**config.mk**
```make
export PLATFORM = asap7
export DESIGN_NAME = col_norm
export DESIGN_NICKNAME = d
export VERILOG_FILES = /design/src/rtl/col_norm.sv
export SDC_FILE = /design/constraint.sdc
export NUM_CORES = 1
export LEC_CHECK = 0
export ABC_AREA = 1
export BUFFER_PORTS_ARGS = -buffer_cell BUFx2_ASAP7_75t_R
export CORE_ASPECT_RATIO = 0.6
export CORE_MARGIN = 3
export CORE_UTILIZATION = 55
export CORNER = TC
export DETAILED_ROUTE_END_ITERATION = 8
export PLACE_DENSITY = 0.74
export SYNTH_ARGS = -nofsm -noshare
export SYNTH_HDL_FRONTEND = slang
export SYNTH_SLANG_ARGS = --single-unit
```
**constraint.sdc**
```tcl
# times in ps, capacitances in fF
create_clock -name i_clk -period 1750 [get_ports i_clk]
set_input_delay 0 -clock i_clk [delete_from_list [all_inputs] [get_ports i_clk]]
set_output_delay 0 -clock i_clk [all_outputs]
set_load 2 [all_outputs]
```
**src/rtl/col_norm.sv**
```systemverilog
`default_nettype none
//============================================================================
// Module      : col_norm
// Description : Streaming Euclidean norm of a signed S1.14 vector of up to
//               8 elements. Squares are accumulated in Q6.28, then a
//               restoring bit-serial square root (17 iterations) produces an
//               unsigned 2.14 result with saturation and zero flags.
// Revision    : 1.0 - initial release
//============================================================================
module col_norm (
    input  logic        i_clk,
    input  logic        i_rst_n,
    input  logic        i_valid,
    input  logic [15:0] i_data,
    input  logic        i_last,
    output logic        o_ready,
    output logic        o_valid,
    output logic [15:0] o_norm,
    output logic        o_sat,
    output logic        o_zero
);

    typedef enum logic [1:0] {
        ACC  = 2'd0,
        SQRT = 2'd1,
        DONE = 2'd2
    } state_t;

    // Index of the 8th element (auto-termination) and of the final root bit
    localparam logic [2:0] c_LAST_IDX  = 3'd7;
    localparam logic [4:0] c_LAST_ITER = 5'd16;

    state_t       r_state;
    state_t       w_state_nxt;

    logic [33:0]  r_acc;      // sum of squares; doubles as radicand shifter
    logic [2:0]   r_cnt;
    logic [17:0]  r_rem;
    logic [16:0]  r_root;
    logic [4:0]   r_iter;
    logic [15:0]  r_norm;
    logic         r_sat;
    logic         r_zero;

    logic               w_accept;
    logic               w_end_vec;
    logic               w_sqrt_last;
    logic signed [31:0] w_prod;
    logic [33:0]        w_sq;
    logic [19:0]        w_rem_sh;
    logic [19:0]        w_trial;
    logic               w_ge;
    logic [17:0]        w_rem_nxt;
    logic [16:0]        w_root_nxt;
    logic [15:0]        w_norm_fin;

    assign w_accept    = i_valid && (r_state == ACC);
    assign w_end_vec   = w_accept && (i_last || (r_cnt == c_LAST_IDX));
    assign w_sqrt_last = (r_state == SQRT) && (r_iter == c_LAST_ITER);

    // Square of a signed value is nonnegative, so the 32-bit product is
    // reinterpreted as unsigned Q2.28 and zero-extended into the accumulator.
    assign w_prod = $signed(i_data) * $signed(i_data);
    assign w_sq   = {2'b00, $unsigned(w_prod)};

    // One restoring square-root step: bring down the next radicand bit pair
    // and try subtracting (4*root + 1).
    assign w_rem_sh   = {r_rem, r_acc[33:32]};
    assign w_trial    = {1'b0, r_root, 2'b01};
    assign w_ge       = (w_rem_sh >= w_trial);
    assign w_rem_nxt  = w_ge ? 18'(w_rem_sh - w_trial) : w_rem_sh[17:0];
    assign w_root_nxt = {r_root[15:0], w_ge};
    assign w_norm_fin = w_root_nxt[16] ? 16'hFFFF : w_root_nxt[15:0];

    assign o_ready = (r_state == ACC);
    assign o_valid = (r_state == DONE);
    assign o_norm  = r_norm;
    assign o_sat   = r_sat;
    assign o_zero  = r_zero;

    // State register
    always_ff @(posedge i_clk or negedge i_rst_n) begin
        if (!i_rst_n) begin
            r_state <= ACC;
        end else begin
            r_state <= w_state_nxt;
        end
    end

    // Next-state logic: accumulate until vector end, 17 root steps, one result cycle
    always_comb begin
        w_state_nxt = r_state;
        case (r_state)
            ACC:     if (w_end_vec)   w_state_nxt = SQRT;
            SQRT:    if (w_sqrt_last) w_state_nxt = DONE;
            DONE:    w_state_nxt = ACC;
            default: w_state_nxt = ACC;
        endcase
    end

    // Datapath: accumulation, square-root iterations and result registers
    always_ff @(posedge i_clk or negedge i_rst_n) begin
        if (!i_rst_n) begin
            r_acc  <= '0;
            r_cnt  <= '0;
            r_rem  <= '0;
            r_root <= '0;
            r_iter <= '0;
            r_norm <= '0;
            r_sat  <= 1'b0;
            r_zero <= 1'b0;
        end else begin
            case (r_state)
                ACC: begin
                    if (w_accept) begin
                        r_acc <= r_acc + w_sq;
                        r_cnt <= r_cnt + 3'd1;
                    end
                    if (w_end_vec) begin
                        r_rem  <= '0;
                        r_root <= '0;
                        r_iter <= '0;
                    end
                end
                SQRT: begin
                    r_acc  <= {r_acc[31:0], 2'b00};
                    r_rem  <= w_rem_nxt;
                    r_root <= w_root_nxt;
                    r_iter <= r_iter + 5'd1;
                    if (w_sqrt_last) begin
                        r_norm <= w_norm_fin;
                        r_sat  <= w_root_nxt[16];
                        r_zero <= (w_norm_fin == 16'h0000);
                    end
                end
                DONE: begin
                    r_acc <= '0;
                    r_cnt <= '0;
                end
                default: ;
            endcase
        end
    end

endmodule
`default_nettype wire

```
# ---- Yosys cells after proc, flatten, opt, wreduce, memory -nomap -nowiden
# Cells that the tools add are included.
dict set report word_totals {
  inputBits 20
  regBits 97
}
dict set report op_classes {
  n_reduce_logical 14
  eq_ne 7
  n_mul 1
  n_lt_le_gt_ge 1
  addsub 4
  muxes 15
}
# op count
set op_table {}
lappend op_table {{$pmux 34 s3} 1}
lappend op_table {{$mux 18} 2}
lappend op_table {{$pmux 18 s2} 1}
lappend op_table {{$add 34x32->34} 1}
lappend op_table {{$mux 34} 1}
lappend op_table {{$pmux 17 s2} 1}
lappend op_table {{$mul 16x16->32} 1}
lappend op_table {{$ge 20x19->1} 1}
lappend op_table {{$sub 18x18->18} 1}
lappend op_table {{$mux 17} 1}
lappend op_table {{$logic_not 16->1} 1}
lappend op_table {{$mux 16} 1}
lappend op_table {{$pmux 5 s2} 1}
lappend op_table {{$reduce_and 2->1} 5}
lappend op_table {{$pmux 3 s2} 1}
lappend op_table {{$add 5x1->5 const B} 1}
lappend op_table {{$eq 5x5->1 const B} 1}
lappend op_table {{$mux 5} 1}
lappend op_table {{$mux 2} 2}
lappend op_table {{$ne 2x1->1 const B} 2}
lappend op_table {{$pmux 2 s2} 1}
lappend op_table {{$reduce_bool 2->1} 2}
lappend op_table {{$add 3x1->3 const B} 1}
lappend op_table {{$eq 3x3->1 const B} 1}
lappend op_table {{8 further kinds} 10}

# ---- Longest topological paths before layout
# Gate-level depths: netlist of run 1.
dict set report depth {
  word_depth 5
  depth_mapped 38
  ltp_nobuf 36
}

# ---- Worst setup path after synthesis of run 1
# Ideal clock, no wire load.
dict set report synth_timing {
  path_type {input-to-reg}
  start {in i_data[15]}
  end {reg r_acc[29]}
  setup_slack_ps 834.3
  path_stages 32
  n_path_buf 3
  arrival_time_ps 887.3
  required_ps 1721.6
  setup_ps 28.4
  path_cell_list {BUFx2 BUFx2 BUFx2 NAND2x1 FAx1 FAx1 INVx1 FAx1 INVx1 FAx1 INVx1 FAx1 INVx1 FAx1 XNOR2x2 INVx1 AND4x1 NAND2x1 NOR2x1 NOR2x1 OA21x2 AND2x2 OAI21x1 NAND2x1 NOR2x1 AND2x2 INVx1 OAI21x1 AOI21x1 AOI21x1 OAI21x1 AOI22x1}
}
dict set report synth_between {
  elab_chain_cells 4
}
# element line
set synth_rtl {}
lappend synth_rtl {{start, declared} 14} ;# input logic [15:0] i_data,
lappend synth_rtl {{$mul 16x16->32} 63} ;# assign w_prod = $signed(i_data) * $signed(i_data);
lappend synth_rtl {{$add 34x32->34} 116} ;# r_acc <= r_acc + w_sq;
lappend synth_rtl {{$mux 34} 115} ;# if (w_accept) begin
lappend synth_rtl {{$pmux 34 s3} 113} ;# case (r_state)
lappend synth_rtl {{end signal, assigned} 116}
lappend synth_rtl {{end signal, assigned} 126} ;# r_acc <= {r_acc[31:0], 2'b00};
lappend synth_rtl {{end, declared} 36} ;# logic [33:0] r_acc;
# No other way between the ends. The select of a mux whose other input is x is not followed.
# A chain may end at the register's enable or synchronous reset.

# ---- Worst setup path after layout of run 1
dict set report layout_timing {
  start {in i_data[15]}
  end {reg r_acc[31]}
}
# Same word-level chain as after synthesis.

==> impl_metrics.prom, run 1 <==
# TYPE chip_impl_metric gauge
chip_impl_metric{name="ports",unit=""} 40
chip_impl_info{name="timing.setup.critical_path_class",value="in -> reg"} 1
chip_impl_metric{name="die-height",unit="um"} 22.0
chip_impl_metric{name="fmax",unit="MHz"} 989
chip_impl_metric{name="worstMarginPinSlew",unit="ps"} 259
chip_impl_metric{name="finalSetupViolCount",unit=""} 0
chip_impl_metric{name="route.m4.wl",unit="um"} 550
chip_impl_metric{name="die_w",unit="um"} 32.6
chip_impl_metric{name="wl",unit="um"} 4540
chip_impl_metric{name="design.die.area",unit="sq um"} 717
chip_impl_info{name="cp_slowest_cell",value="INVx1"} 1
chip_impl_info{name="hold_class",value="in -> async"} 1
chip_impl_info{name="critical_path.startpoint_type",value="primary input"} 1
chip_impl_metric{name="ctsHtreeMaxLevel",unit=""} 3
chip_impl_info{name="critical_path.reg2reg.endpoint",value="o_norm[0]"} 1
chip_impl_metric{name="route.m3.wl",unit="um"} 2100
chip_impl_metric{name="fin_crit",unit="ps"} 1012
chip_impl_metric{name="fin_tns_setup",unit="ps"} 0
chip_impl_metric{name="synth_area_per_cell",unit="sq um"} 0.116
chip_impl_metric{name="grt_pass1_vias",unit=""} 15300
chip_impl_metric{name="maxCapViolCount",unit=""} 0
chip_impl_metric{name="syn_inst",unit=""} 2026
chip_impl_metric{name="drt_pre_antenna_iters",unit=""} 4
chip_impl_metric{name="antenna_violating_nets_post_route",unit=""} 0
chip_impl_metric{name="rows",unit=""} 58
chip_impl_metric{name="clock_path_buffers",unit=""} 2
chip_impl_metric{name="flow.area_growth_from_synthesis",unit="%"} 3.80
chip_impl_metric{name="wire_per_inst",unit="um"} 2.01
chip_impl_metric{name="drt-initial-drc-count",unit=""} 304
chip_impl_metric{name="total_setup_buffers_inserted_after_cts",unit=""} 0
chip_impl_metric{name="final_hold_violation_count",unit=""} 0
chip_impl_info{name="critical_path_end_type",value="flop"} 1
chip_impl_metric{name="gp_congestion",unit=""} 0.596
chip_impl_metric{name="drive_gt1_share",unit="%"} 26.4
chip_impl_info{name="status",value="complete, no violations"} 1
chip_impl_metric{name="globalRoute.totalOverflow",unit=""} 0
chip_impl_info{name="timing.critical_path.mode_cell",value="FAx1"} 1
chip_impl_metric{name="synth-warning-count",unit=""} 1
chip_impl_metric{name="drt-vias-per-instance",unit=""} 7.20
chip_impl_metric{name="final_net_count",unit=""} 2299
chip_impl_metric{name="clkSlewWorstSetupHoldPaths",unit="ps"} 19
chip_impl_metric{name="slowest_stage_delay_cp",unit="ps"} 97
chip_impl_metric{name="worst_r2r_path_depth",unit=""} 17
chip_impl_info{name="worst_r2r_startpoint",value="r_acc[32]"} 1
chip_impl_metric{name="arrival",unit="ps"} 1050
chip_impl_metric{name="grtUsageTotal",unit="%"} 7.64
chip_impl_metric{name="route.vias.total",unit=""} 16300
chip_impl_info{name="tritoncts",value="done"} 1
chip_impl_metric{name="synth-seq-area-share",unit="%"} 15.7
chip_impl_metric{name="portBuffers",unit=""} 39
chip_impl_metric{name="worst_slew_margin_rel",unit="%"} 19.0
chip_impl_metric{name="dp.final_hpwl",unit="um"} 3730
chip_impl_metric{name="drc",unit=""} 0
chip_impl_metric{name="worstSkewPairLatency",unit="ps"} 60
chip_impl_metric{name="clock-skew-final",unit="ps"} 6.48
chip_impl_metric{name="sum_of_buffers_and_inverters_on_the_critical_path",unit=""} 6
chip_impl_metric{name="cts_num_sinks",unit=""} 97
chip_impl_metric{name="effective_utilization_at_floorplan",unit="%"} 56.3
chip_impl_metric{name="ff2ff_setup_slack",unit="ps"} 1078
chip_impl_metric{name="core_region_area",unit="sq um"} 416
chip_impl_metric{name="synth_seq_cells",unit=""} 97
chip_impl_info{name="setup_repair_after_global_routing_missed_its_margin",value="false"} 1
chip_impl_metric{name="grt_start_max_net_pins",unit=""} 66
chip_impl_metric{name="global_route_wire_length_before_repair",unit="um"} 7450
chip_impl_metric{name="detail_route.wirelength.m2",unit="um"} 1820
chip_impl_info{name="cts_root_buf",value="BUFx8"} 1
chip_impl_metric{name="fin_crit_sh",unit="%"} 57.8
chip_impl_metric{name="slew_viol_final",unit=""} 0
chip_impl_metric{name="cts-buffers-inserted",unit=""} 9
chip_impl_info{name="worst_setup_path_startpoint",value="i_data[15]"} 1
chip_impl_metric{name="yosysUniqueCellTypes",unit=""} 41
chip_impl_metric{name="n_antenna_cell",unit=""} 0
chip_impl_metric{name="worst_ep_required_time",unit="ps"} 1788
chip_impl_metric{name="mappedNetlistArea",unit="sq um"} 234
chip_impl_metric{name="largest_fanout_on_the_critical_path",unit=""} 30
chip_impl_info{name="path_delay_family",value="adder cells"} 1
final cells by class:
| class | count | area (sq um) |
|---|---|---|
| tap | 146 | 4.26 |
| fill | 2234 | 173 |
| inverter | 456 | 20.0 |
| clock buffer | 13 | 2.20 |
| sequential | 97 | 36.8 |
| multi-input combinational | 1398 | 172 |
| timing repair buffer | 48 | 3.59 |
| tie | 97 | 4.24 |
| clock inverter | 3 | 0.262 |
synthesized netlist by cell type (all sizes together):
cell type,number,area (sq um)
AOI221,2,0.408
AO22,5,0.656
OR2,16,1.40
OA21,57,5.82
NOR2,171,15.3
AND2,177,15.5
OA22,7,1.02
MAJ,17,2.23
OAI22,18,2.62
OA31,1,0.219
FA,172,35.1
XNOR2,31,4.99
TIEHI,1,0.0437
AO21,94,8.24
OR3,16,1.40
AND3,28,2.45
NAND2,125,11.3
AO221,1,0.146
AOI21,83,9.68
NAND3,12,2.06
AO32,47,5.48
BUF,74,5.60
XOR2,167,26.8
AOI22,38,5.54
AND5,3,0.350
AND4,3,0.306
INV,456,20.0
NOR3,6,0.962
OA211,3,0.350
OAI21,98,11.4
DFFASRHQN,97,36.8
placed cells by master, fill, tap and decap left out, types with 6 or more instances in the layout:
cell type,instances
XNOR2x2,30
OAI21x1,98
OA22x2,7
AND2x2,177
OA21x2,57
INVx1,450
AOI21x1,83
FAx1,172
OR2x2,16
NAND2x1,119
DFFASRHQNx1,97
NAND3x1,11
XOR2x2,166
AO32x1,47
TIEHIx1,97
BUFx8,11
BUFx2,43
MAJx2,17
OR3x1,16
OAI22x1,18
NOR3x1,6
NOR2x1,166
NAND2x2,6
BUFx3,6
AND3x1,28
AOI22x1,38
INVx2,6
AO21x1,93
worst min-delay path: cells and delay by family:
| kind | cells | cell delay [ps] |
|---|---|---|
| buffers and inverters | 3 | 97 |
timing repair:
| item | CTS | global route |
|---|---|---|
| resized for setup | 0 | 0 |
| hold endpoints to repair | 33 | 0 |
| hold buffers | 4 | 0 |
metrics by stage:
stage	area, sq um	cells	hold slack, ps	utilization [%]	setup WS [ps]
after floorplan	238	2122	-21.2	-	834
after global placement	240	2238	16.0	57.8	697
after detailed placement	240	2238	15.7	57.8	679
after CTS	243	2258	1.56	58.4	739
after global routing	243	2258	3.61	58.4	690
final	243	2258	1.22	58.4	738
registers in the layout (all words and copies together) (netlist names):
register	count
r_state	2
o_sat	1
r_iter	5
r_rem	18
r_root	17
o_zero	1
r_cnt	3
r_acc	34
o_norm	16
routing by layer:
layer	vias to the layer above	part of all wire [%]	track usage, %
M7	-	0	0
M2	9232	40	19.7
M1	5994	-	-
M3	978	46	14.3
M4	59	12	2.13
M5	2	1.5	0.938
M6	0	0	0
kinds of logic (layout without fill, tap and decap cells):
logic type	count (synthesis)	after routing	synth area share, %
simple gates	557	557	21.8
other cells	1	97	0.0187
flops	97	97	15.7
compound gates	454	454	22.0
buf+inv	530	520	10.9
fa+ha+maj	189	189	15.9
xor+xnor	198	198	13.6
worst max-delay path by stage:
stage                     end  slack, ps  depth (start not counted)
floorplan           r_acc[29]        834                         32
global placement    r_acc[33]        697                         28
detailed placement  r_acc[31]        679                         30
CTS                 r_acc[31]        739                         30
global route        r_acc[33]        690                         28
finish              r_acc[31]        738                         30
Power of run 1 is not shown: default switching activity piles up to over one toggle a cycle in this logic, so the estimate is an artifact.
==> run 2, diff against run 1 <==
--- a/config.mk
+++ b/config.mk
@@ -12,7 +12,7 @@
 export CORE_UTILIZATION = 55
 export CORNER = TC
 export DETAILED_ROUTE_END_ITERATION = 8
-export PLACE_DENSITY = 0.74
+export PLACE_DENSITY = 0.76
 export SYNTH_ARGS = -nofsm -noshare
 export SYNTH_HDL_FRONTEND = slang
 export SYNTH_SLANG_ARGS = --single-unit
==> constraint.sdc (replaced) <==
# times in ps, capacitances in fF
create_clock -name i_clk -period 920 [get_ports i_clk]
set_input_delay 0 -clock i_clk [delete_from_list [all_inputs] [get_ports i_clk]]
set_output_delay 0 -clock i_clk [all_outputs]
set_load 2 [all_outputs]
==> impl_metrics.prom, run 2 (synthesized netlist as in run 1, its figures left out) <==
# TYPE chip_impl_metric gauge
chip_impl_metric{name="timing.final.ws_setup",unit="ps"} 31.4
chip_impl_info{name="status",value="finished with violations"} 1
chip_impl_metric{name="ff2ff_setup_slack",unit="ps"} 244
chip_impl_info{name="cp_slowest_cell",value="FAx1"} 1
chip_impl_metric{name="hold_ws",unit="ps"} -0.685
chip_impl_metric{name="global_route_wire_length_before_repair",unit="um"} 7730
chip_impl_info{name="hold_class",value="in -> async"} 1
chip_impl_info{name="cts_root_buf",value="BUFx8"} 1
chip_impl_metric{name="dp.final_hpwl",unit="um"} 3980
chip_impl_info{name="path_delay_family",value="adder cells"} 1
chip_impl_info{name="violations",value="hold timing"} 1
chip_impl_metric{name="portBuffers",unit=""} 39
chip_impl_metric{name="post-route-cell-area",unit="sq um"} 256
chip_impl_metric{name="clkSlewWorstSetupHoldPaths",unit="ps"} 20
chip_impl_metric{name="slew_viol_final",unit=""} 0
chip_impl_metric{name="antenna_violating_nets_post_route",unit=""} 0
chip_impl_metric{name="largest_reg_flops",unit=""} 34
chip_impl_metric{name="ctsHtreeMaxLevel",unit=""} 3
chip_impl_info{name="layout_common_cells",value="INVx1 (449), AND2x2 (177), FAx1 (172)"} 1
chip_impl_metric{name="clock-skew-final",unit="ps"} 6.69
chip_impl_metric{name="cts-buffers-inserted",unit=""} 9
chip_impl_metric{name="gp_congestion",unit=""} 0.598
chip_impl_metric{name="design.die.area",unit="sq um"} 717
chip_impl_metric{name="grtUsageTotal",unit="%"} 7.92
chip_impl_metric{name="fin_crit",unit="ps"} 889
chip_impl_metric{name="slowest_stage_delay_cp",unit="ps"} 77
chip_impl_metric{name="place_worst_setup_slack",unit="ps"} -57.4
chip_impl_info{name="largest-register",value="r_acc"} 1
chip_impl_metric{name="die_w",unit="um"} 32.6
chip_impl_metric{name="fin_crit_sh",unit="%"} 96.6
chip_impl_metric{name="route.vias.total",unit=""} 16800
chip_impl_metric{name="drt_pre_antenna_iters",unit=""} 4
chip_impl_info{name="timing.setup.critical_path_class",value="in -> reg"} 1
chip_impl_metric{name="flow.area_growth_from_synthesis",unit="%"} 9.46
chip_impl_metric{name="drc",unit=""} 0
chip_impl_metric{name="globalRoute.totalOverflow",unit=""} 0
chip_impl_metric{name="clock_path_buffers",unit=""} 2
chip_impl_metric{name="wire_per_inst",unit="um"} 1.95
chip_impl_info{name="layout_top_registers",value="r_acc: 34 flops, r_rem: 18 flops, r_root: 17 flops"} 1
chip_impl_metric{name="arrival",unit="ps"} 928
chip_impl_metric{name="final_net_count",unit=""} 2432
chip_impl_metric{name="ports",unit=""} 40
chip_impl_metric{name="final_hold_violation_count",unit=""} 3
chip_impl_metric{name="drt-vias-per-instance",unit=""} 7.04
chip_impl_metric{name="sum_of_buffers_and_inverters_on_the_critical_path",unit=""} 6
chip_impl_metric{name="grt_start_max_net_pins",unit=""} 68
chip_impl_metric{name="worstMarginPinSlew",unit="ps"} 277
chip_impl_metric{name="core_region_area",unit="sq um"} 416
chip_impl_info{name="critical_path_end_type",value="flop"} 1
chip_impl_info{name="mostFrequentLayoutCell",value="INVx1"} 1
chip_impl_metric{name="drive_gt1_share",unit="%"} 30.8
chip_impl_info{name="critical_path.startpoint_type",value="primary input"} 1
chip_impl_metric{name="worstSkewPairLatency",unit="ps"} 61
chip_impl_metric{name="grt_pass1_vias",unit=""} 16100
chip_impl_metric{name="cts_num_sinks",unit=""} 97
chip_impl_metric{name="die-height",unit="um"} 22.0
chip_impl_metric{name="fin_util",unit="%"} 61.6
chip_impl_metric{name="largest_fanout_on_the_critical_path",unit=""} 21
chip_impl_metric{name="rows",unit=""} 58
chip_impl_metric{name="fmax",unit="MHz"} 1130
chip_impl_info{name="tritoncts",value="done"} 1
chip_impl_metric{name="worst_ep_required_time",unit="ps"} 959
chip_impl_metric{name="drt-initial-drc-count",unit=""} 299
chip_impl_metric{name="worst_slew_margin_rel",unit="%"} 13.3
chip_impl_metric{name="effective_utilization_at_floorplan",unit="%"} 56.3
chip_impl_info{name="setup_repair_after_global_routing_missed_its_margin",value="true"} 1
chip_impl_metric{name="maxCapViolCount",unit=""} 0
chip_impl_metric{name="placed_cell_area",unit="sq um"} 252
chip_impl_metric{name="n_antenna_cell",unit=""} 0
chip_impl_metric{name="wl",unit="um"} 4670
chip_impl_metric{name="finalSetupViolCount",unit=""} 0
-- run 2: layout make-up --
| type | instances | area [sq um] |
|---|---|---|
| Clock buffer | 10 | 1.78 |
| Clock inverter | 6 | 1.28 |
| Fill cell | 2138 | 160 |
| Inverter | 456 | 20.1 |
| Multi-Input combinational cell | 1398 | 172 |
| Sequential cell | 97 | 36.8 |
| Tap cell | 146 | 4.26 |
| Tie cell | 97 | 4.24 |
| Timing Repair Buffer | 181 | 16.1 |
-- run 2: routing by layer --
metal  routed length, um  up-vias  GRT usage [%]
M1                     -     6258              -
M2                  1760     9429           19.7
M3                  2180     1070           15.2
M4                   658       73           2.79
M5                    63        2          0.706
M6                     1        0              0
M7                     0        -              0
-- run 2: path summary, 6_finish.rpt --
path	start	to	cells past startpoint
min reg2reg	o_norm[8]	o_norm[8]	1
min in group i_clk	i_valid	r_cnt[1]	5
max	i_data[15]	r_acc[32]	30
max in group asynchronous	i_rst_n	r_acc[8]	3
min	i_rst_n	r_acc[32]	3
max reg2reg	r_acc[32]	o_norm[0]	17
-- run 2: stage by stage --
| step | cells | setup TNS (ps) |
|---|---|---|
| 3_5_place_dp | 2366 | -406 |
| 4_1_cts | 2386 | 0 |
| 5_1_grt | 2391 | -3.89 |
| 2_1_floorplan | 2122 | 0 |
| 6_report | 2391 | 0 |
| 3_3_place_gp | 2366 | -217 |
-- run 2: worst min-delay path, stage by stage --
cell and delay, ps:
BUFx2 13, BUFx3 19, BUFx2 64
-- run 2: what timing repair did --
action                                  4_1_cts  5_1_grt
endpoints found under the setup margin        0       10
resized for setup                             0        6
hold buffers                                  4        0
hold endpoints to repair                     31        0
setup buffers                                 0        5
Power of run 2 is left out for the same reason.
==> run 3, diff against run 2 <==
--- a/config.mk
+++ b/config.mk
@@ -5,14 +5,14 @@
 export SDC_FILE = /design/constraint.sdc
 export NUM_CORES = 1
 export LEC_CHECK = 0
-export ABC_AREA = 1
+export ABC_AREA = 0
 export BUFFER_PORTS_ARGS = -buffer_cell BUFx2_ASAP7_75t_R
 export CORE_ASPECT_RATIO = 0.6
 export CORE_MARGIN = 3
 export CORE_UTILIZATION = 55
 export CORNER = TC
 export DETAILED_ROUTE_END_ITERATION = 8
-export PLACE_DENSITY = 0.76
+export PLACE_DENSITY = 0.77
 export SYNTH_ARGS = -nofsm -noshare
 export SYNTH_HDL_FRONTEND = slang
 export SYNTH_SLANG_ARGS = --single-unit
==> impl_metrics.prom, run 3 <==
# TYPE chip_impl_metric gauge
chip_impl_metric{name="largest_fanout_on_the_critical_path",unit=""} 4
chip_impl_metric{name="yosysUniqueCellTypes",unit=""} 51
chip_impl_metric{name="design.die.area",unit="sq um"} 711
chip_impl_metric{name="route.vias.total",unit=""} 17700
chip_impl_metric{name="worstMarginPinSlew",unit="ps"} 243
chip_impl_info{name="synth_commonest_cells",value="INVx1 (359), XNOR2x2 (181), FAx1 (172), AND2x2 (165), DFFASRHQNx1 (97)"} 1
chip_impl_info{name="hold_class",value="in -> async"} 1
chip_impl_metric{name="fin_crit",unit="ps"} 950
chip_impl_metric{name="slew_viol_final",unit=""} 0
chip_impl_metric{name="worst_ep_required_time",unit="ps"} 958
chip_impl_info{name="cts_root_buf",value="BUFx8"} 1
chip_impl_metric{name="timing.final.ws_setup",unit="ps"} -30.2
chip_impl_info{name="setup_repair_after_global_routing_missed_its_margin",value="true"} 1
chip_impl_metric{name="arrival",unit="ps"} 988
chip_impl_metric{name="clock-skew-final",unit="ps"} 4.61
chip_impl_metric{name="synth-seq-area-share",unit="%"} 15.9
chip_impl_info{name="layout_common_cells",value="INVx1 (356), BUFx3 (355), XNOR2x2 (181)"} 1
chip_impl_metric{name="worst_slew_margin_rel",unit="%"} 24.0
chip_impl_metric{name="fin_crit_sh",unit="%"} 103
chip_impl_metric{name="flow.area_growth_from_synthesis",unit="%"} 17.7
chip_impl_metric{name="n_fill_cell",unit=""} 2046
chip_impl_metric{name="grtUsageTotal",unit="%"} 8.30
chip_impl_info{name="tritoncts",value="done"} 1
chip_impl_metric{name="wl",unit="um"} 4960
chip_impl_metric{name="fmax",unit="MHz"} 1050
chip_impl_info{name="timing.setup.critical_path_class",value="in -> reg"} 1
chip_impl_metric{name="die-height",unit="um"} 21.9
chip_impl_info{name="timing.critical_path.mode_cell",value="FAx1"} 1
chip_impl_metric{name="die_w",unit="um"} 32.5
chip_impl_metric{name="clock_path_buffers",unit=""} 2
chip_impl_info{name="synthMostInstantiatedCell",value="INVx1"} 1
chip_impl_metric{name="effective_utilization_at_floorplan",unit="%"} 56.9
chip_impl_metric{name="synth_area_per_cell",unit="sq um"} 0.124
chip_impl_metric{name="detail_route.wirelength.m2",unit="um"} 1800
chip_impl_metric{name="drc",unit=""} 0
chip_impl_metric{name="synth_seq_cells",unit=""} 97
chip_impl_metric{name="final_net_count",unit=""} 2493
chip_impl_info{name="synth_ff_type",value="DFFASRHQNx1"} 1
chip_impl_metric{name="drt_pre_antenna_iters",unit=""} 4
chip_impl_metric{name="grt_start_max_net_pins",unit=""} 50
chip_impl_info{name="netlist_top_cells_area",value="DFFASRHQNx1 (16%), FAx1 (15%), XNOR2x2 (13%), INVx1 (6.8%), AND2x2 (6.2%)"} 1
chip_impl_info{name="cp_slowest_cell",value="FAx1"} 1
chip_impl_metric{name="grt_pass1_vias",unit=""} 16600
chip_impl_metric{name="drive_gt1_share",unit="%"} 47.4
chip_impl_info{name="status",value="finished with violations"} 1
chip_impl_metric{name="route.m4.wl",unit="um"} 703
chip_impl_metric{name="worstSkewPairLatency",unit="ps"} 59
chip_impl_metric{name="globalRoute.totalOverflow",unit=""} 0
chip_impl_metric{name="post-route-cell-area",unit="sq um"} 273
chip_impl_metric{name="synth-warning-count",unit=""} 1
chip_impl_metric{name="ports",unit=""} 40
chip_impl_metric{name="rows",unit=""} 57
chip_impl_metric{name="dp.final_hpwl",unit="um"} 4140
chip_impl_info{name="synth_top_area_cell",value="DFFASRHQNx1"} 1
chip_impl_info{name="critical_path.startpoint_type",value="primary input"} 1
chip_impl_metric{name="fin_tns_setup",unit="ps"} -82.4
chip_impl_info{name="layout_top_registers",value="r_acc: 34 flops, r_rem: 18 flops, r_root: 17 flops"} 1
chip_impl_metric{name="finalSetupViolCount",unit=""} 4
chip_impl_metric{name="cts_num_sinks",unit=""} 97
chip_impl_metric{name="hold_ws",unit="ps"} 0.356
chip_impl_info{name="mostFrequentLayoutCell",value="INVx1"} 1
chip_impl_metric{name="placed_instances",unit=""} 2402
chip_impl_metric{name="multi_input_comb_area",unit="sq um"} 172
chip_impl_info{name="largest-register",value="r_acc"} 1
chip_impl_metric{name="placed_cell_area",unit="sq um"} 266
chip_impl_metric{name="global_route_wire_length_before_repair",unit="um"} 8060
chip_impl_metric{name="syn_inst",unit=""} 1875
chip_impl_info{name="critical_path_end_type",value="flop"} 1
chip_impl_metric{name="mappedNetlistArea",unit="sq um"} 232
chip_impl_metric{name="maxCapViolCount",unit=""} 0
chip_impl_metric{name="ys_async_sr_fraction",unit="%"} 100
chip_impl_metric{name="cts-buffers-inserted",unit=""} 9
chip_impl_info{name="violations",value="setup timing"} 1
chip_impl_metric{name="largest_reg_flops",unit=""} 34
chip_impl_metric{name="portBuffers",unit=""} 39
chip_impl_metric{name="drt-vias-per-instance",unit=""} 7.24
chip_impl_metric{name="wire_per_inst",unit="um"} 2.03
chip_impl_metric{name="clkSlewWorstSetupHoldPaths",unit="ps"} 21
chip_impl_metric{name="gp_congestion",unit=""} 0.585
chip_impl_metric{name="slowest_stage_delay_cp",unit="ps"} 53
chip_impl_metric{name="post_synth_top_area_share",unit="%"} 15.9
chip_impl_metric{name="n_antenna_cell",unit=""} 0
chip_impl_metric{name="layout.area.seq",unit="sq um"} 36.8
chip_impl_metric{name="antenna_violating_nets_post_route",unit=""} 0
chip_impl_metric{name="final_hold_violation_count",unit=""} 0
chip_impl_metric{name="route.m3.wl",unit="um"} 2380
chip_impl_metric{name="core_region_area",unit="sq um"} 407
chip_impl_metric{name="drt-initial-drc-count",unit=""} 464
chip_impl_metric{name="final-instance-count-excl-fill",unit=""} 2449
chip_impl_metric{name="ctsHtreeMaxLevel",unit=""} 3
## run 3: cell count changes in the layout (fill, tap and decap cells not counted), sizes merged, moves of 40 or more
| cell | delta |
|---|---|
| XOR2 | -90 |
| AOI21 | -52 |
| NOR2 | -120 |
| NAND2 | -40 |
| MAJ | +69 |
| INV | -92 |
| XNOR2 | +155 |
| OAI21 | -68 |
| BUF | +231 |
## run 3: area by class of cell
type	instances	area share [%]
clock buffer	9	0.578
clock inverter	7	0.278
inverter	360	5.82
multi-input combinational	1323	63.0
sequential	97	13.5
tap	143	1.53
tie	97	1.56
timing repair buffer	413	13.8
## run 3: cells by family (layout without fill, tap and decap cells)
family / after synthesis / count (layout) / synth area share, %
buffers and inverters: 454 / 789 / 10.2
other: 1 / 97 / 0.0189
adders and majority gates: 258 / 258 / 20.0
xor gates and xnor gates: 263 / 263 / 18.2
DFF: 97 / 97 / 15.9
and+or+nand+nor: 444 / 444 / 17.3
AOI/OAI and AO/OA: 358 / 358 / 18.4
## run 3: critical path, delay by kind of cell
| kind | cells | cell delay (ps) |
|---|---|---|
| AO/OA/AOI/OAI | 13 | 370 |
| XOR/XNOR | 2 | 75 |
| adder cells (fa/ha/maj) | 9 | 325 |
| buffers and inverters | 8 | 164 |
| AND/OR/NAND/NOR | 2 | 47 |
## run 3: worst paths after layout
check	startpoint	end	slack, ps	cells after the start
hold reg to reg	o_norm[0]	o_norm[0]	57	1
setup reg to reg	r_acc[0]	r_acc[32]	113	24
max in group asynchronous	i_rst_n	o_zero	844	3
setup / recovery	i_data[5]	r_acc[32]	-30	34
min in group i_clk	i_valid	r_cnt[0]	10	4
hold / removal	i_rst_n	r_acc[19]	0.4	3
## run 3: repair_timing
action / in CTS / in global routing
hold buffers: 3 / 0
pin swaps: 60 / 23
endpoints found under the setup margin: 12 / 11
endpoints found under the hold margin: 49 / 0
resized for setup: 32 / 3
gates cloned: 0 / 0
setup buffers: 25 / 6
## run 3: per-stage QoR
stage	setup slack [ps]	util [%]
6_report	-30.2	66.9
5_1_grt	-72.4	66.9
4_1_cts	-22.3	66.8
3_5_place_dp	-172	65.4
3_3_place_gp	-163	65.4
2_1_floorplan	-181	-
## run 3: layer usage
layer	GRT usage (%)	part of all wire (%)	vias to the layer above
M4	2.46	14	98
M2	20.7	36	9938
M6	0	0.060	0
M1	-	-	6414
M5	1.04	1.5	4
M3	16.1	48	1289
M7	0	0	-
Power of run 3 is left out for the same reason.
